**src/rtl/uart_tx.sv**
```systemverilog
// ---------------------------------------------------------------------------
// uart_tx
//
// Byte-wide UART transmitter. Bytes arrive over a valid/ready handshake,
// are buffered in a small FIFO, and are shifted out one bit per baud_tick.
//
// Frame format on tx:
//   start (0), data[0] .. data[7] (LSB first), [even parity], stop (1)
//
// The frame format matches the companion receiver. If a byte is already
// queued when a stop bit ends, the next start bit follows with no idle gap.
// ---------------------------------------------------------------------------
module uart_tx #(
  parameter int FIFO_DEPTH = 4,    // power of two, >= 2
  parameter bit PARITY_EN  = 1'b1  // 1: append even-parity bit after data
) (
  input  logic                          clk,
  input  logic                          rst,
  input  logic                          baud_tick,
  input  logic [7:0]                    tx_data,
  input  logic                          tx_valid,
  output logic                          tx_ready,
  output logic                          tx,
  output logic                          tx_busy,
  output logic                          tx_done,
  output logic [$clog2(FIFO_DEPTH):0]   fifo_count
);

  localparam int AW = $clog2(FIFO_DEPTH);
  localparam int CW = AW + 1;

  typedef enum logic [2:0] {
    IDLE,
    START,
    DATA,
    PARITY,
    STOP
  } state_t;

  // -------------------------------------------------------------------------
  // FIFO storage and bookkeeping
  // -------------------------------------------------------------------------
  logic [7:0]    mem [FIFO_DEPTH];
  logic [AW-1:0] wr_ptr;
  logic [AW-1:0] rd_ptr;
  logic [CW-1:0] count;
  logic          full;
  logic          empty;
  logic          push;
  logic          pop;
  logic [7:0]    head;

  // -------------------------------------------------------------------------
  // Transmit datapath
  // -------------------------------------------------------------------------
  state_t     state;
  logic [7:0] shift;
  logic       parity;
  logic [2:0] bit_cnt;

  assign full       = (count == CW'(FIFO_DEPTH));
  assign empty      = (count == '0);
  assign tx_ready   = !full;
  assign fifo_count = count;
  assign head       = mem[rd_ptr];
  assign tx_busy    = (state != IDLE);

  // A full FIFO refuses a push even if a pop happens in the same cycle.
  assign push = tx_valid && !full;

  // Bytes leave the FIFO only when a frame begins: on a tick in IDLE, or on
  // the tick that ends a stop bit (back-to-back frames).
  assign pop  = baud_tick && !empty && ((state == IDLE) || (state == STOP));

  // Byte storage: written on every accepted push.
  // NOTE: the storage array has no reset; the pointers and count define
  // which entries are valid, so stale contents are never observed.
  always_ff @(posedge clk) begin
    if (push) begin
      mem[wr_ptr] <= tx_data;
    end
  end

  // FIFO pointers and occupancy. The pointers wrap naturally because
  // FIFO_DEPTH is a power of two.
  // NOTE: sequential state uses non-blocking assignments so every register
  // samples its inputs as they were just before the clock edge.
  always_ff @(posedge clk) begin
    if (rst) begin
      wr_ptr <= '0;
      rd_ptr <= '0;
      count  <= '0;
    end else begin
      if (push) begin
        wr_ptr <= wr_ptr + AW'(1);
      end
      if (pop) begin
        rd_ptr <= rd_ptr + AW'(1);
      end
      case ({push, pop})
        2'b10:   count <= count + CW'(1);
        2'b01:   count <= count - CW'(1);
        default: count <= count;
      endcase
    end
  end

  // Frame sequencer: advances one bit per baud_tick and holds otherwise.
  always_ff @(posedge clk) begin
    if (rst) begin
      state   <= IDLE;
      tx      <= 1'b1;
      tx_done <= 1'b0;
      shift   <= '0;
      parity  <= 1'b0;
      bit_cnt <= '0;
    end else begin
      tx_done <= 1'b0;
      if (baud_tick) begin
        case (state)
          IDLE: begin
            if (pop) begin
              shift  <= head;
              parity <= ^head;
              tx     <= 1'b0;
              state  <= START;
            end else begin
              tx <= 1'b1;
            end
          end

          START: begin
            tx      <= shift[0];
            bit_cnt <= '0;
            state   <= DATA;
          end

          DATA: begin
            if (bit_cnt != 3'd7) begin
              shift   <= shift >> 1;
              tx      <= shift[1];
              bit_cnt <= bit_cnt + 3'd1;
            end else if (PARITY_EN) begin
              tx    <= parity;
              state <= PARITY;
            end else begin
              tx    <= 1'b1;
              state <= STOP;
            end
          end

          PARITY: begin
            tx    <= 1'b1;
            state <= STOP;
          end

          STOP: begin
            tx_done <= 1'b1;
            if (pop) begin
              shift  <= head;
              parity <= ^head;
              tx     <= 1'b0;
              state  <= START;
            end else begin
              tx    <= 1'b1;
              state <= IDLE;
            end
          end

          default: begin
            tx    <= 1'b1;
            state <= IDLE;
          end
        endcase
      end
    end
  end

endmodule

```
**config.mk**
```make
export PLATFORM = asap7
export DESIGN_NAME = uart_tx
export DESIGN_NICKNAME = d
export VERILOG_FILES = /design/src/rtl/uart_tx.sv
export SDC_FILE = /design/constraint.sdc
export NUM_CORES = 1
export LEC_CHECK = 0
export ABC_AREA = 1
export BUFFER_PORTS_ARGS = -buffer_cell BUFx2_ASAP7_75t_R
export CORE_ASPECT_RATIO = 2
export CORE_MARGIN = 1.2
export CORE_UTILIZATION = 57
export CORNER = BC
export CTS_BUF_LIST = BUFx8_ASAP7_75t_R BUFx16f_ASAP7_75t_R
export CTS_CLUSTER_DIAMETER = 40
export DETAILED_ROUTE_END_ITERATION = 6
export MAX_ROUTING_LAYER = M5
export PLACE_DENSITY = 0.87
export RECOVER_POWER = 50
export SYNTH_ARGS = -nofsm -noshare
export SYNTH_HDL_FRONTEND = slang
export SYNTH_SLANG_ARGS = --single-unit
export TNS_END_PERCENT = 20
```
**constraint.sdc**
```tcl
# times in ps, capacitances in fF
create_clock -name clk -period 280 [get_ports clk]
set_clock_uncertainty 20 [all_clocks]
set_input_delay 84 -clock clk [delete_from_list [all_inputs] [get_ports clk]]
set_output_delay 84 -clock clk [all_outputs]
set_load 1 [all_outputs]
```
* Word-level counts from Yosys, hierarchy flattened
Memory sizes are Yosys's and may differ from the RTL's. A register that Yosys moved wholly into a read port is not among the register bits. Index checks and enable logic that the tools add are counted.
Cells by class: $add $sub $neg 5, eq/ne operators 12, muxes and demuxes 18, bitwise operators 1, reduce and logical (&&, ||, !) cells 19
Operator list (count):
- $mux W8 | 2
- $pmux W8 S2 | 1
- $pmux W3 S5 | 1
- $pmux W3 S2 | 2
- $mux W3 | 3
- $reduce_and A3 Y1 | 3
- $reduce_xor A8 Y1 | 1
- $add A3 B1 Y3 const B | 2
- $eq A3 B2 Y1 const B | 2
- $eq A3 B3 Y1 const B | 2
- $logic_not A3 Y1 | 2
- $mux W1 | 6
- $ne A2 B2 Y1 const B | 3
- $reduce_bool A2 Y1 | 3
- $add A2 B1 Y2 const B | 2
- $mux W2 | 2
- $reduce_and A4 Y1 | 1
- $reduce_or A2 Y1 | 2
- $eq A3 B1 Y1 const B | 1
- $logic_and A1 B1 Y1 | 3
- $ne A3 B3 Y1 const B | 1
- $pmux W1 S3 | 1
- $reduce_bool A3 Y1 | 1
- $sub A3 B1 Y3 const B | 1
- 6 further kinds | 7
Storage, ports and cells: register bits after elaboration 24, memory bits (writable) 32, input port bits 12, output and inout port bits 7, word-level logic and storage cells 65, memories kept 1
Memories:
- mem | words 4, width 8, rd ports 1, clocked after Yosys merged registers in 1, wr ports 1, RTL line 43 | logic [7:0] mem [FIFO_DEPTH];

* Longest topological paths before layout
Gate-level depths: netlist of the first run.
word-level depth 6, depth in mapped cells 11, gate-level depth less buffers 9

* Worst setup path after synthesis of the first run
Ideal clock, no wire load.
path kind input port to flip-flop, from in baud_tick, to reg shift[4], setup time 15.0 ps, data arrival time 203.8 ps, data required time 245.0 ps, setup slack 41.1 ps, cell stages on the path 8, buffers on the path 2, cells stage by stage AND3x1 -> AO21x1 -> INVx1 -> OR3x1 -> BUFx6f -> BUFx12f -> AOI21x1 -> OA21x2
On the way: longest elaborated chain between the ends 4
RTL lines:
- start: declaration | RTL line 19 | input logic baud_tick,
- $logic_and A1 B1 Y1 (2 in a row) | RTL line 73 | assign pop = baud_tick && !empty && ((state == IDLE) || (state == STOP));
- $ne A2 B1 Y1 (no source line)
- $reduce_and A4 Y1 (no source line) (*)
- end signal: assignment | RTL line 140 | shift <= shift >> 1;
- end: declaration | RTL line 57 | logic [7:0] shift;
Every way passes the cells marked *; elsewhere a longest branch is shown, timed or not. A chain may end at the register's enable or synchronous reset.

* Final worst setup path of the first run
from reg count[0] (netlist: fifo_count[0]), to mem mem[1][1]
On the way: longest elaborated chain between the ends 5
RTL lines:
- start: declaration | RTL line 46 | logic [CW-1:0] count;
- start signal: assignment | RTL line 101 | 2'b10: count <= count + CW'(1);
- start signal: assignment | RTL line 102 | 2'b01: count <= count - CW'(1);
- start signal: assignment | RTL line 103 | default: count <= count;
- $eq A3 B3 Y1 | RTL line 61 | assign full = (count == CW'(FIFO_DEPTH));
- $logic_not A1 Y1 | RTL line 69 | assign push = tx_valid && !full;
- $logic_and A1 B1 Y1 | RTL line 69
- $mux W1 | RTL line 79 | if (push) begin
- $mux W1 (not written as such) | RTL line 80 | mem[wr_ptr] <= tx_data;
- end: declaration | RTL line 43
No other way between the ends.

==> results_dict.tcl, run 1 <==
set metrics [dict create \
    grt_pass1_wl_um 1090 \
    worst_pin_slew_ps 117 \
    final_common_cell "NOR2x1" \
    cts_sinks 58 \
    avgViaCountPerCell 5.80 \
    p_sw_mw 0.436 \
    p_int_mw 0.908 \
    syn_to_final_growth_pct 11.3 \
    track_usage 0.0883 \
    rrSetupSlack_ps 32 \
    wl_m4_um 24 \
    p_leak_nw 29.0 \
    dp_cells 435 \
    layout-drive-gt1-share 0.291 \
    syn_area_um2 43.7 \
    avgSynthCellArea_um2 0.130 \
    min_path_cells 1 \
    yosysWarnings 1 \
    yosysUniqueCellTypes 30 \
    synth-async-reset-ratio 0 \
    gp_congestion 0.516 \
    cp_data_required_time_ps 292 \
    max_freq_mhz 4030 \
    netlist_instances 336 \
    clock_tree.buffer_depth 2 \
    cts_tree "done" \
    slew_violations 0 \
    seqPwrFrac 0.384 \
    hold_path_end "bit_cnt[1]" \
    final_cell_area_um2 48.6 \
    finalHoldViolCount 0 \
    io_buffers 18 \
    grt_max_degree 18 \
    synth_compound_area_frac 0.249 \
    initial_core_util 0.589 \
    synth_area_leader_cell "DFFHQNx1" \
    place_ws_ps 19.6 \
    cts_setup_buffers 0 \
    postSynthRegisterBits 58 \
    grt_pass1_vias 2571 \
    holdBufCountCts 0 \
    power.share.switching 0.325 \
    antenna_cells 0 \
    synth_xor_xnor_area_share 0.0227 \
    fin_ws_ps 31.7 \
    crit_start "fifo_count[0]" \
    synthAdderAreaFrac 0 \
    dr.pass1.iters 3 \
    min-delay-start "bit_cnt[1]" \
    peakVddDrop_v 0.00674 \
    timing.rr.start "fifo_count[0]" \
    outcome "finished, final reports clean" \
    fin_cells 451 \
    crit_chain "AND2x2, NAND2x2, NAND2x1, NOR2x1, NAND2x1, OA21x2" \
    min_path_type "reg2reg" \
    syn_nets 348 \
    io_pins 19 \
    wire_per_inst_um 1.45 \
    critPathMaxFanout 16 \
    dpl_cell_area_um2 46.3 \
    power_mw 1.34 \
    period_needed_ps 248 \
    r2r-end "mem[1][1]" \
    worst-path-buf-inv 0 \
    timing.slew.headroom 0.633 \
    synth_comb_area_leader "simple AND/OR/NAND/NOR gates" \
    crit_type "reg2reg" \
    max_stage_delay_ps 55 \
    dpl.hpwl_um 496 \
    setup_viol 0 \
    finalNetCount 368 \
    core_area_um2 74.1 \
    post_cts_resize_count 0 \
    cp_top_family "simple AND/OR/NAND/NOR gates" \
    synthTopCellsByArea "DFFHQNx1 (39%), NOR2x1 (12%), OA21x2 (10%), NAND2x1 (8.2%), OAI21x1 (5.1%)" \
    rsz0062_at_grt "false" \
    cpMaxStageDelayCell "NAND2x1" \
    synth_top_area_frac 0.387 \
    tns_ps 0 \
    critPathCaptureType "flop" \
    critPathLaunchType "flop" \
    wl_um 652 \
    p_clk_frac 0.264 \
    cp.depth 6 \
    htree_levels 3 \
    drcViolationCount 0 \
    synthFlopType "DFFHQNx1" \
    die-width_um 8.59 \
    drt-m2-wl_um 222 \
    final_cell_mix "NOR2x1 (59), DFFHQNx1 (58), NAND2x1 (46)" \
    synth_seq_area_share 0.387 \
    period_share 0.887 \
    cp_common_cell "NAND2x1" \
    drt-initial-drc-count 23 \
    reg2reg_depth 6 \
    power_density_nw_per_um2 27700 \
    ctsRootBufferMaster "BUFx8" \
    synthSimpleGateAreaFrac 0.267 \
    antenna_left 0 \
    cp.arrival_ps 260 \
    dieHeight_um 14.8 \
    grt-ovfl-total 0 \
    max_cap_violations 0 \
    fp.dieArea_um2 127 \
    wl_m3_um 381 \
    cts_buffers 9 \
    clkLatencyLatePin_ps 40 \
    clk_pin_slew_ps 10 \
    rows 45 \
    num_vias 2614 \
    power.share.combinational 0.352 \
]
## routing by layer
metal,global-route usage,part of all wire,up-vias
M1,-,-,1124
M2,0.113,0.34,1399
M3,0.162,0.58,68
M4,0.0227,0.037,23
M5,0.0284,0.034,0
M6,-,0,0
M7,-,0,-
## through the flow
| stage | utilization | hold slack [ps] |
|---|---|---|
| finish | 0.655 | 22.1 |
| global route | 0.655 | 24.4 |
| CTS | 0.660 | 21.7 |
| detailed placement | 0.625 | 21.4 |
| global placement | 0.625 | 20.8 |
| floorplan | - | 19.5 |
## final cells by class
type / count / area (µm²)
Tap cell: 90 / 2.62
Multi-Input combinational cell: 233 / 23.2
Timing Repair Buffer: 23 / 1.75
Sequential cell: 58 / 16.9
Clock inverter: 3 / 0.204
Clock buffer: 13 / 2.42
Inverter: 31 / 1.49
Fill cell: 410 / 25.6
## worst max path at each step
| stage | endpoint | slack (ps) |
|---|---|---|
| 5_1_grt | mem[1][0] | 20 |
| 3_3_place_gp | shift[1] | 22 |
| 2_1_floorplan | shift[4] | 41 |
| 6_report | mem[1][1] | 32 |
| 4_1_cts | tx_ready | 35 |
| 3_5_place_dp | shift[0] | 20 |
## flip-flops by register name, summed over array words and instances, names as in the netlist, named ones only
signal	flops
bit_cnt	3
state	3
tx	1
fifo_count	3
shift	8
wr_ptr	2
mem	32
parity	1
rd_ptr	2
tx_done	1
## cell usage after synthesis, types with 3 or more instances
library cell  number
NOR2x1            59
DFFHQNx1          58
OA21x2            44
NAND2x1           41
INVx1             26
OAI21x1           19
AO21x1            16
AOI21x1           14
AND2x2             8
NAND2x2            7
AND3x1             6
BUFx3              5
AOI211x1           4
BUFx2              3
BUFx6f             3
INVx2              3
XOR2x2             3
## worst reg2reg max path: stages, from the launching register on
cell and delay [ps]:
DFFHQNx1 49, AND2x2 26, NAND2x2 9, NAND2x1 23
NOR2x1 26, NAND2x1 55, OA21x2 34
## power groups by stage
stage | registers, mW | logic, mW | clock network (mW)
final | 0.517 | 0.473 | 0.355
after detailed placement | 0.526 | 0.479 | 0
after floorplan | 0.519 | 0.460 | 0
after CTS | 0.518 | 0.480 | 0.357
after global placement | 0.525 | 0.471 | 0
after global routing | 0.521 | 0.496 | 0.369
## cells by family (layout without fill, tap and decap cells)
logic type	count (synthesis)	after routing
buf+inv	45	70
compound gates	100	100
flops	58	58
xor+xnor	6	6
simple gates	127	127
No activity file was read; power rests on OpenSTA's default activity.
==> run 2, diff against run 1 <==
--- a/config.mk
+++ b/config.mk
@@ -5,18 +5,20 @@
 export SDC_FILE = /design/constraint.sdc
 export NUM_CORES = 1
 export LEC_CHECK = 0
-export ABC_AREA = 1
 export BUFFER_PORTS_ARGS = -buffer_cell BUFx2_ASAP7_75t_R
+export CELL_PAD_IN_SITES_DETAIL_PLACEMENT = 0
+export CELL_PAD_IN_SITES_GLOBAL_PLACEMENT = 1
 export CORE_ASPECT_RATIO = 2
 export CORE_MARGIN = 1.2
-export CORE_UTILIZATION = 57
+export CORE_UTILIZATION = 50
 export CORNER = BC
 export CTS_BUF_LIST = BUFx8_ASAP7_75t_R BUFx16f_ASAP7_75t_R
 export CTS_CLUSTER_DIAMETER = 40
 export DETAILED_ROUTE_END_ITERATION = 6
 export MAX_ROUTING_LAYER = M5
-export PLACE_DENSITY = 0.87
+export PLACE_DENSITY = 0.92
 export RECOVER_POWER = 50
+export SLEW_MARGIN = 10
 export SYNTH_ARGS = -nofsm -noshare
 export SYNTH_HDL_FRONTEND = slang
 export SYNTH_SLANG_ARGS = --single-unit
==> run 2 against run 1 <==
Sequential share of layout area is 2.4 points lower. Critical endpoint is now tx_busy. Clock-buffer cell count fell by 3. Largest cell class unchanged. First-iteration DRC count rose by 91%. Sequential power grew 16%.
==> results_dict.tcl, run 2 <==
set metrics [dict create \
    tns_ps 0 \
    avgViaCountPerCell 6.40 \
    grt-ovfl-total 0 \
    largestRegisters "mem x32, shift x8" \
    syn_nets 355 \
    layout-drive-gt1-share 0.348 \
    period_needed_ps 263 \
    clk_pin_slew_ps 11 \
    dp_cells 447 \
    track_usage 0.0840 \
    period_share 0.941 \
    power_density_nw_per_um2 28000 \
    worst_pin_slew_ps 89.0 \
    outcome "finished, final reports clean" \
    slew_violations 0 \
    synthFlopType "DFFHQNx1" \
    power_mw 1.46 \
    synth_area_leader_cell "DFFHQNx1" \
    cts_buffers 9 \
    dr.pass1.iters 4 \
    holdBufCountCts 0 \
    cpMaxStageDelayCell "DFFHQNx1" \
    place_ws_ps 19.4 \
    regMostFlops "mem" \
    max_freq_mhz 3800 \
    final_cell_area_um2 52.1 \
    io_pins 19 \
    netlist_instances 343 \
    io_buffers 18 \
    wire_per_inst_um 1.62 \
    postSynthRegisterBits 58 \
    max_cap_violations 0 \
    yosysUniqueCellTypes 33 \
    htree_levels 3 \
    grt_pass1_vias 2915 \
    max_stage_delay_ps 54 \
    crit_chain "BUFx2, AND3x1, INVx1, BUFx2" \
    clock_tree.buffer_depth 2 \
    cp.arrival_ps 159 \
    cp_data_required_time_ps 176 \
    num_vias 2956 \
    dpl.hpwl_um 566 \
    fin_util 0.563 \
    cts_tree "done" \
    critPathMaxFanout 6 \
    worst-path-buf-inv 3 \
    synth-async-reset-ratio 0 \
    dieHeight_um 16.2 \
    synth_most_common_cell "DFFHQNx1" \
    critPathLaunchType "flop" \
    whs_ps 27.7 \
    p_leak_nw 29.3 \
    cp_common_cell "BUFx2" \
    crit_type "reg2out" \
    wl_um 748 \
    drcViolationCount 0 \
    dpl_cell_area_um2 50.3 \
    fp.dieArea_um2 151 \
    gp_congestion 0.544 \
    synthTopCellsByArea "DFFHQNx1 (35%), AO211x2 (9.7%), AO21x1 (8.0%), NOR2x1 (7.7%), AOI211x1 (5.1%)" \
    fin_ws_ps 16.5 \
    synth_top_area_frac 0.353 \
    synth_common_cells "DFFHQNx1 (58), AO21x1 (44), NOR2x1 (42)" \
    die-width_um 9.32 \
    antenna_cells 0 \
    syn_to_final_growth_pct 8.86 \
    ctsRootBufferMaster "BUFx8" \
    cts_sinks 58 \
    initial_core_util 0.517 \
    fin_cells 462 \
    core_area_um2 92.6 \
    antenna_left 0 \
    avgSynthCellArea_um2 0.140 \
    post_cts_resize_count 0 \
    syn_area_um2 47.9 \
    cp_top_family "flip-flops" \
    setup_viol 0 \
    cts_setup_buffers 0 \
    critPathCaptureType "primary output" \
    peakVddDrop_v 0.00582 \
    yosysWarnings 1 \
    grt_max_degree 27 \
    finalNetCount 370 \
    drt-initial-drc-count 44 \
    min_path_type "reg2reg" \
    final_common_cell "DFFHQNx1" \
    largest_reg_flops 32 \
    rsz0062_at_grt "false" \
    finalHoldViolCount 0 \
    synth_seq_area_share 0.353 \
    final_cell_mix "DFFHQNx1 (58), AO21x1 (44), NOR2x1 (42)" \
    rows 50 \
    clkLatencyLatePin_ps 40 \
    grt_pass1_wl_um 1260 \
    timing.slew.headroom 0.722 \
]
[run 2: changes by cell type in the layout (fill, tap and decap cells not counted), moves of 17 or more]
cell,change
NAND2x1,-33
OA21x2,-33
AO21x1,+28
AO211x2,+20
NOR2x1,-17
OA211x2,+17
[run 2: area by class of cell]
| class | count | area [µm²] |
|---|---|---|
| fillers | 488 | 40.5 |
| repair buffers | 30 | 2.26 |
| clock inverters | 5 | 0.277 |
| well taps | 100 | 2.92 |
| clock buffers | 10 | 1.75 |
| multi-input cells | 237 | 26.9 |
| flip-flops and latches | 58 | 16.9 |
| inverters | 22 | 1.14 |
[run 2: kinds of logic after synthesis]
group,after synthesis,share of synthesized area
compound gates,126,0.347
simple gates,107,0.202
flops,58,0.353
buf+inv,48,0.0843
xor+xnor,4,0.0134
[run 2: worst reg2reg max path, stage delays in order (launching register included)]
cell and delay (ps):
DFFHQNx1 65, NAND2x2 26, OR2x2 21, NOR2x1 8, OR4x1 27, BUFx3 24, OR3x1 30, AOI21x1 9
[run 2: path summary, 6_finish.rpt]
check / from / end / slack, ps / depth (start not counted)
worst max-delay path: state[1] / tx_busy / 17 / 4
worst min-delay path: tx / tx / 28 / 2
worst max register to register: state[0] / shift[7] / 39 / 7
worst min register to register: tx / tx / 28 / 2
[run 2: metal layers]
layer | vias to the layer above | wire [µm] | global-route usage
M7 | - | 0 | -
M6 | 0 | 0 | -
M5 | 0 | 27 | 0.0276
M4 | 19 | 24 | 0.0196
M3 | 90 | 435 | 0.152
M2 | 1616 | 260 | 0.110
M1 | 1231 | - | -
[run 2: power breakdown]
group          leakage (nW)  internal (mW)  switching (mW)
clock                  1.67          0.166           0.118
combinational          18.6          0.313           0.261
sequential             9.10          0.494           0.107
==> run 3, diff against run 2 <==
--- a/config.mk
+++ b/config.mk
@@ -10,13 +10,14 @@
 export CELL_PAD_IN_SITES_GLOBAL_PLACEMENT = 1
 export CORE_ASPECT_RATIO = 2
 export CORE_MARGIN = 1.2
-export CORE_UTILIZATION = 50
+export CORE_UTILIZATION = 54
 export CORNER = BC
 export CTS_BUF_LIST = BUFx8_ASAP7_75t_R BUFx16f_ASAP7_75t_R
 export CTS_CLUSTER_DIAMETER = 40
 export DETAILED_ROUTE_END_ITERATION = 6
+export GPL_TIMING_DRIVEN = 0
 export MAX_ROUTING_LAYER = M5
-export PLACE_DENSITY = 0.92
+export PLACE_DENSITY = 0.95
 export RECOVER_POWER = 50
 export SLEW_MARGIN = 10
 export SYNTH_ARGS = -nofsm -noshare
==> constraint.sdc (replaced) <==
# times in ps, capacitances in fF
create_clock -name clk -period 320 [get_ports clk]
set_clock_uncertainty 20 [all_clocks]
set_input_delay 96 -clock clk [delete_from_list [all_inputs] [get_ports clk]]
set_output_delay 96 -clock clk [all_outputs]
set_load 1 [all_outputs]
==> run 3 against run 2 <==
Core utilization rose by 7.3 points. Worst hold slack worse by 1.5 ps. Combinational power down 6.4%. First-iteration DRC count is 61% lower. Total power down 6.4%. Sequential power fell by 14%. Largest power group is now combinational cells. Highest routed layer unchanged.
==> results_dict.tcl, run 3 (synthesis results as in run 2) <==
set metrics [dict create \
    whs_ps 26.2 \
    gp_congestion 0.533 \
    slew_violations 0 \
    reg2reg_depth 8 \
    cts_setup_buffers 0 \
    drt-initial-drc-count 17 \
    tns_ps 0 \
    io_buffers 16 \
    finalHoldViolCount 0 \
    critPathLaunchType "flop" \
    finalNetCount 382 \
    layout-drive-gt1-share 0.373 \
    cts_tree "done" \
    r2r-end "parity" \
    cp.arrival_ps 146 \
    clkLatencyLatePin_ps 40 \
    timing.slew.headroom 0.846 \
    worst_pin_slew_ps 49.2 \
    rows 48 \
    post_cts_resize_count 0 \
    antenna_left 0 \
    cp_data_required_time_ps 204 \
    power.share.combinational 0.393 \
    p_sw_mw 0.441 \
    antenna_cells 0 \
    grt_max_degree 11 \
    period_share 0.819 \
    grt_pass1_vias 3024 \
    grt_use_m3 0.182 \
    regMostFlops "mem" \
    grt-ovfl-total 0 \
    track_usage 0.0978 \
    largestRegisters "mem x32, shift x8" \
    core_area_um2 85.4 \
    min_path_type "reg2reg" \
    rsz0062_at_grt "false" \
    rrSetupSlack_ps 81 \
    max_freq_mhz 3810 \
    outcome "finished, final reports clean" \
    fin_ws_ps 57.8 \
    clock_tree.buffer_depth 2 \
    grt_pass1_wl_um 1350 \
    crit_type "reg2out" \
    final_common_cell "DFFHQNx1" \
    fp.dieArea_um2 142 \
    critPathMaxFanout 10 \
    syn_to_final_growth_pct 13.4 \
    ctsRootBufferMaster "BUFx8" \
    dieHeight_um 15.7 \
    p_int_mw 0.924 \
    largest_reg_flops 32 \
    final_cell_mix "DFFHQNx1 (58), AO21x1 (44), NOR2x1 (42)" \
    peakVddDrop_v 0.00463 \
    critPathCaptureType "primary output" \
    power_density_nw_per_um2 25200 \
    dr.pass1.iters 3 \
    p_clk_frac 0.228 \
    htree_levels 3 \
    p_leak_nw 32.7 \
    clk_pin_slew_ps 11 \
    wire_per_inst_um 1.69 \
    io_pins 19 \
    dpl.hpwl_um 635 \
    cts_buffers 9 \
    cts_sinks 58 \
    power.share.switching 0.323 \
    use_m4 0.0179 \
    dp_cells 455 \
    fin_cells 471 \
    crit_start "state[0]" \
    seqPwrFrac 0.379 \
    num_vias 2951 \
    power_mw 1.37 \
    grt_use_m2 0.128 \
    die-width_um 9.06 \
    avgViaCountPerCell 6.27 \
    drcViolationCount 0 \
    initial_core_util 0.561 \
    holdBufCountCts 0 \
    setup_viol 0 \
    crit_end "tx_busy" \
    max_cap_violations 0 \
    top_usage_layer "M3" \
    place_ws_ps 30.6 \
    period_needed_ps 262 \
    wl_um 796 \
]
run 3: stage by stage:
| stage | area, µm² | utilization |
|---|---|---|
| after detailed placement | 51.8 | 0.607 |
| after CTS | 54.5 | 0.638 |
| after floorplan | 47.9 | - |
| after global routing | 54.3 | 0.636 |
| final | 54.3 | 0.636 |
| after global placement | 51.8 | 0.607 |
run 3: area by class of cell:
class | instances | area [µm²]
fill | 463 | 31.1
buffer | 26 | 2.78
inverter | 22 | 1.14
timing repair buffer | 16 | 1.17
sequential | 58 | 16.9
multi-input combinational | 237 | 26.9
tap | 96 | 2.80
clock buffer | 12 | 2.39
clock inverter | 4 | 0.219
run 3: worst min path at each step:
stage	startpoint	endpoint	slack, ps	cells past startpoint
CTS	tx	tx	27	2
finish	tx	tx	26	2
global placement	tx	tx	26	2
floorplan	tx	tx	24	2
global route	tx	tx	29	2
detailed placement	tx	tx	26	2
run 3: power by group through the flow:
stage / combinational [mW] / clock [mW] / sequential [mW]
2_1_floorplan: 0.488 / 0 / 0.517
3_3_place_gp: 0.532 / 0 / 0.524
3_5_place_dp: 0.539 / 0 / 0.525
4_1_cts: 0.541 / 0.313 / 0.517
5_1_grt: 0.562 / 0.321 / 0.523
6_report: 0.537 / 0.311 / 0.517
run 3: layer usage:
layer | routed length (µm) | vias up
M1 | - | 1256
M2 | 262 | 1610
M3 | 484 | 64
M4 | 24 | 21
M5 | 25 | 0
M6 | 0 | 0
M7 | 0 | -
run 3: critical path: stages, from the launching register on:
cell      delay, ps
DFFHQNx1         45
BUFx3            24
AND3x1           19
INVx1             5
BUFx2            13
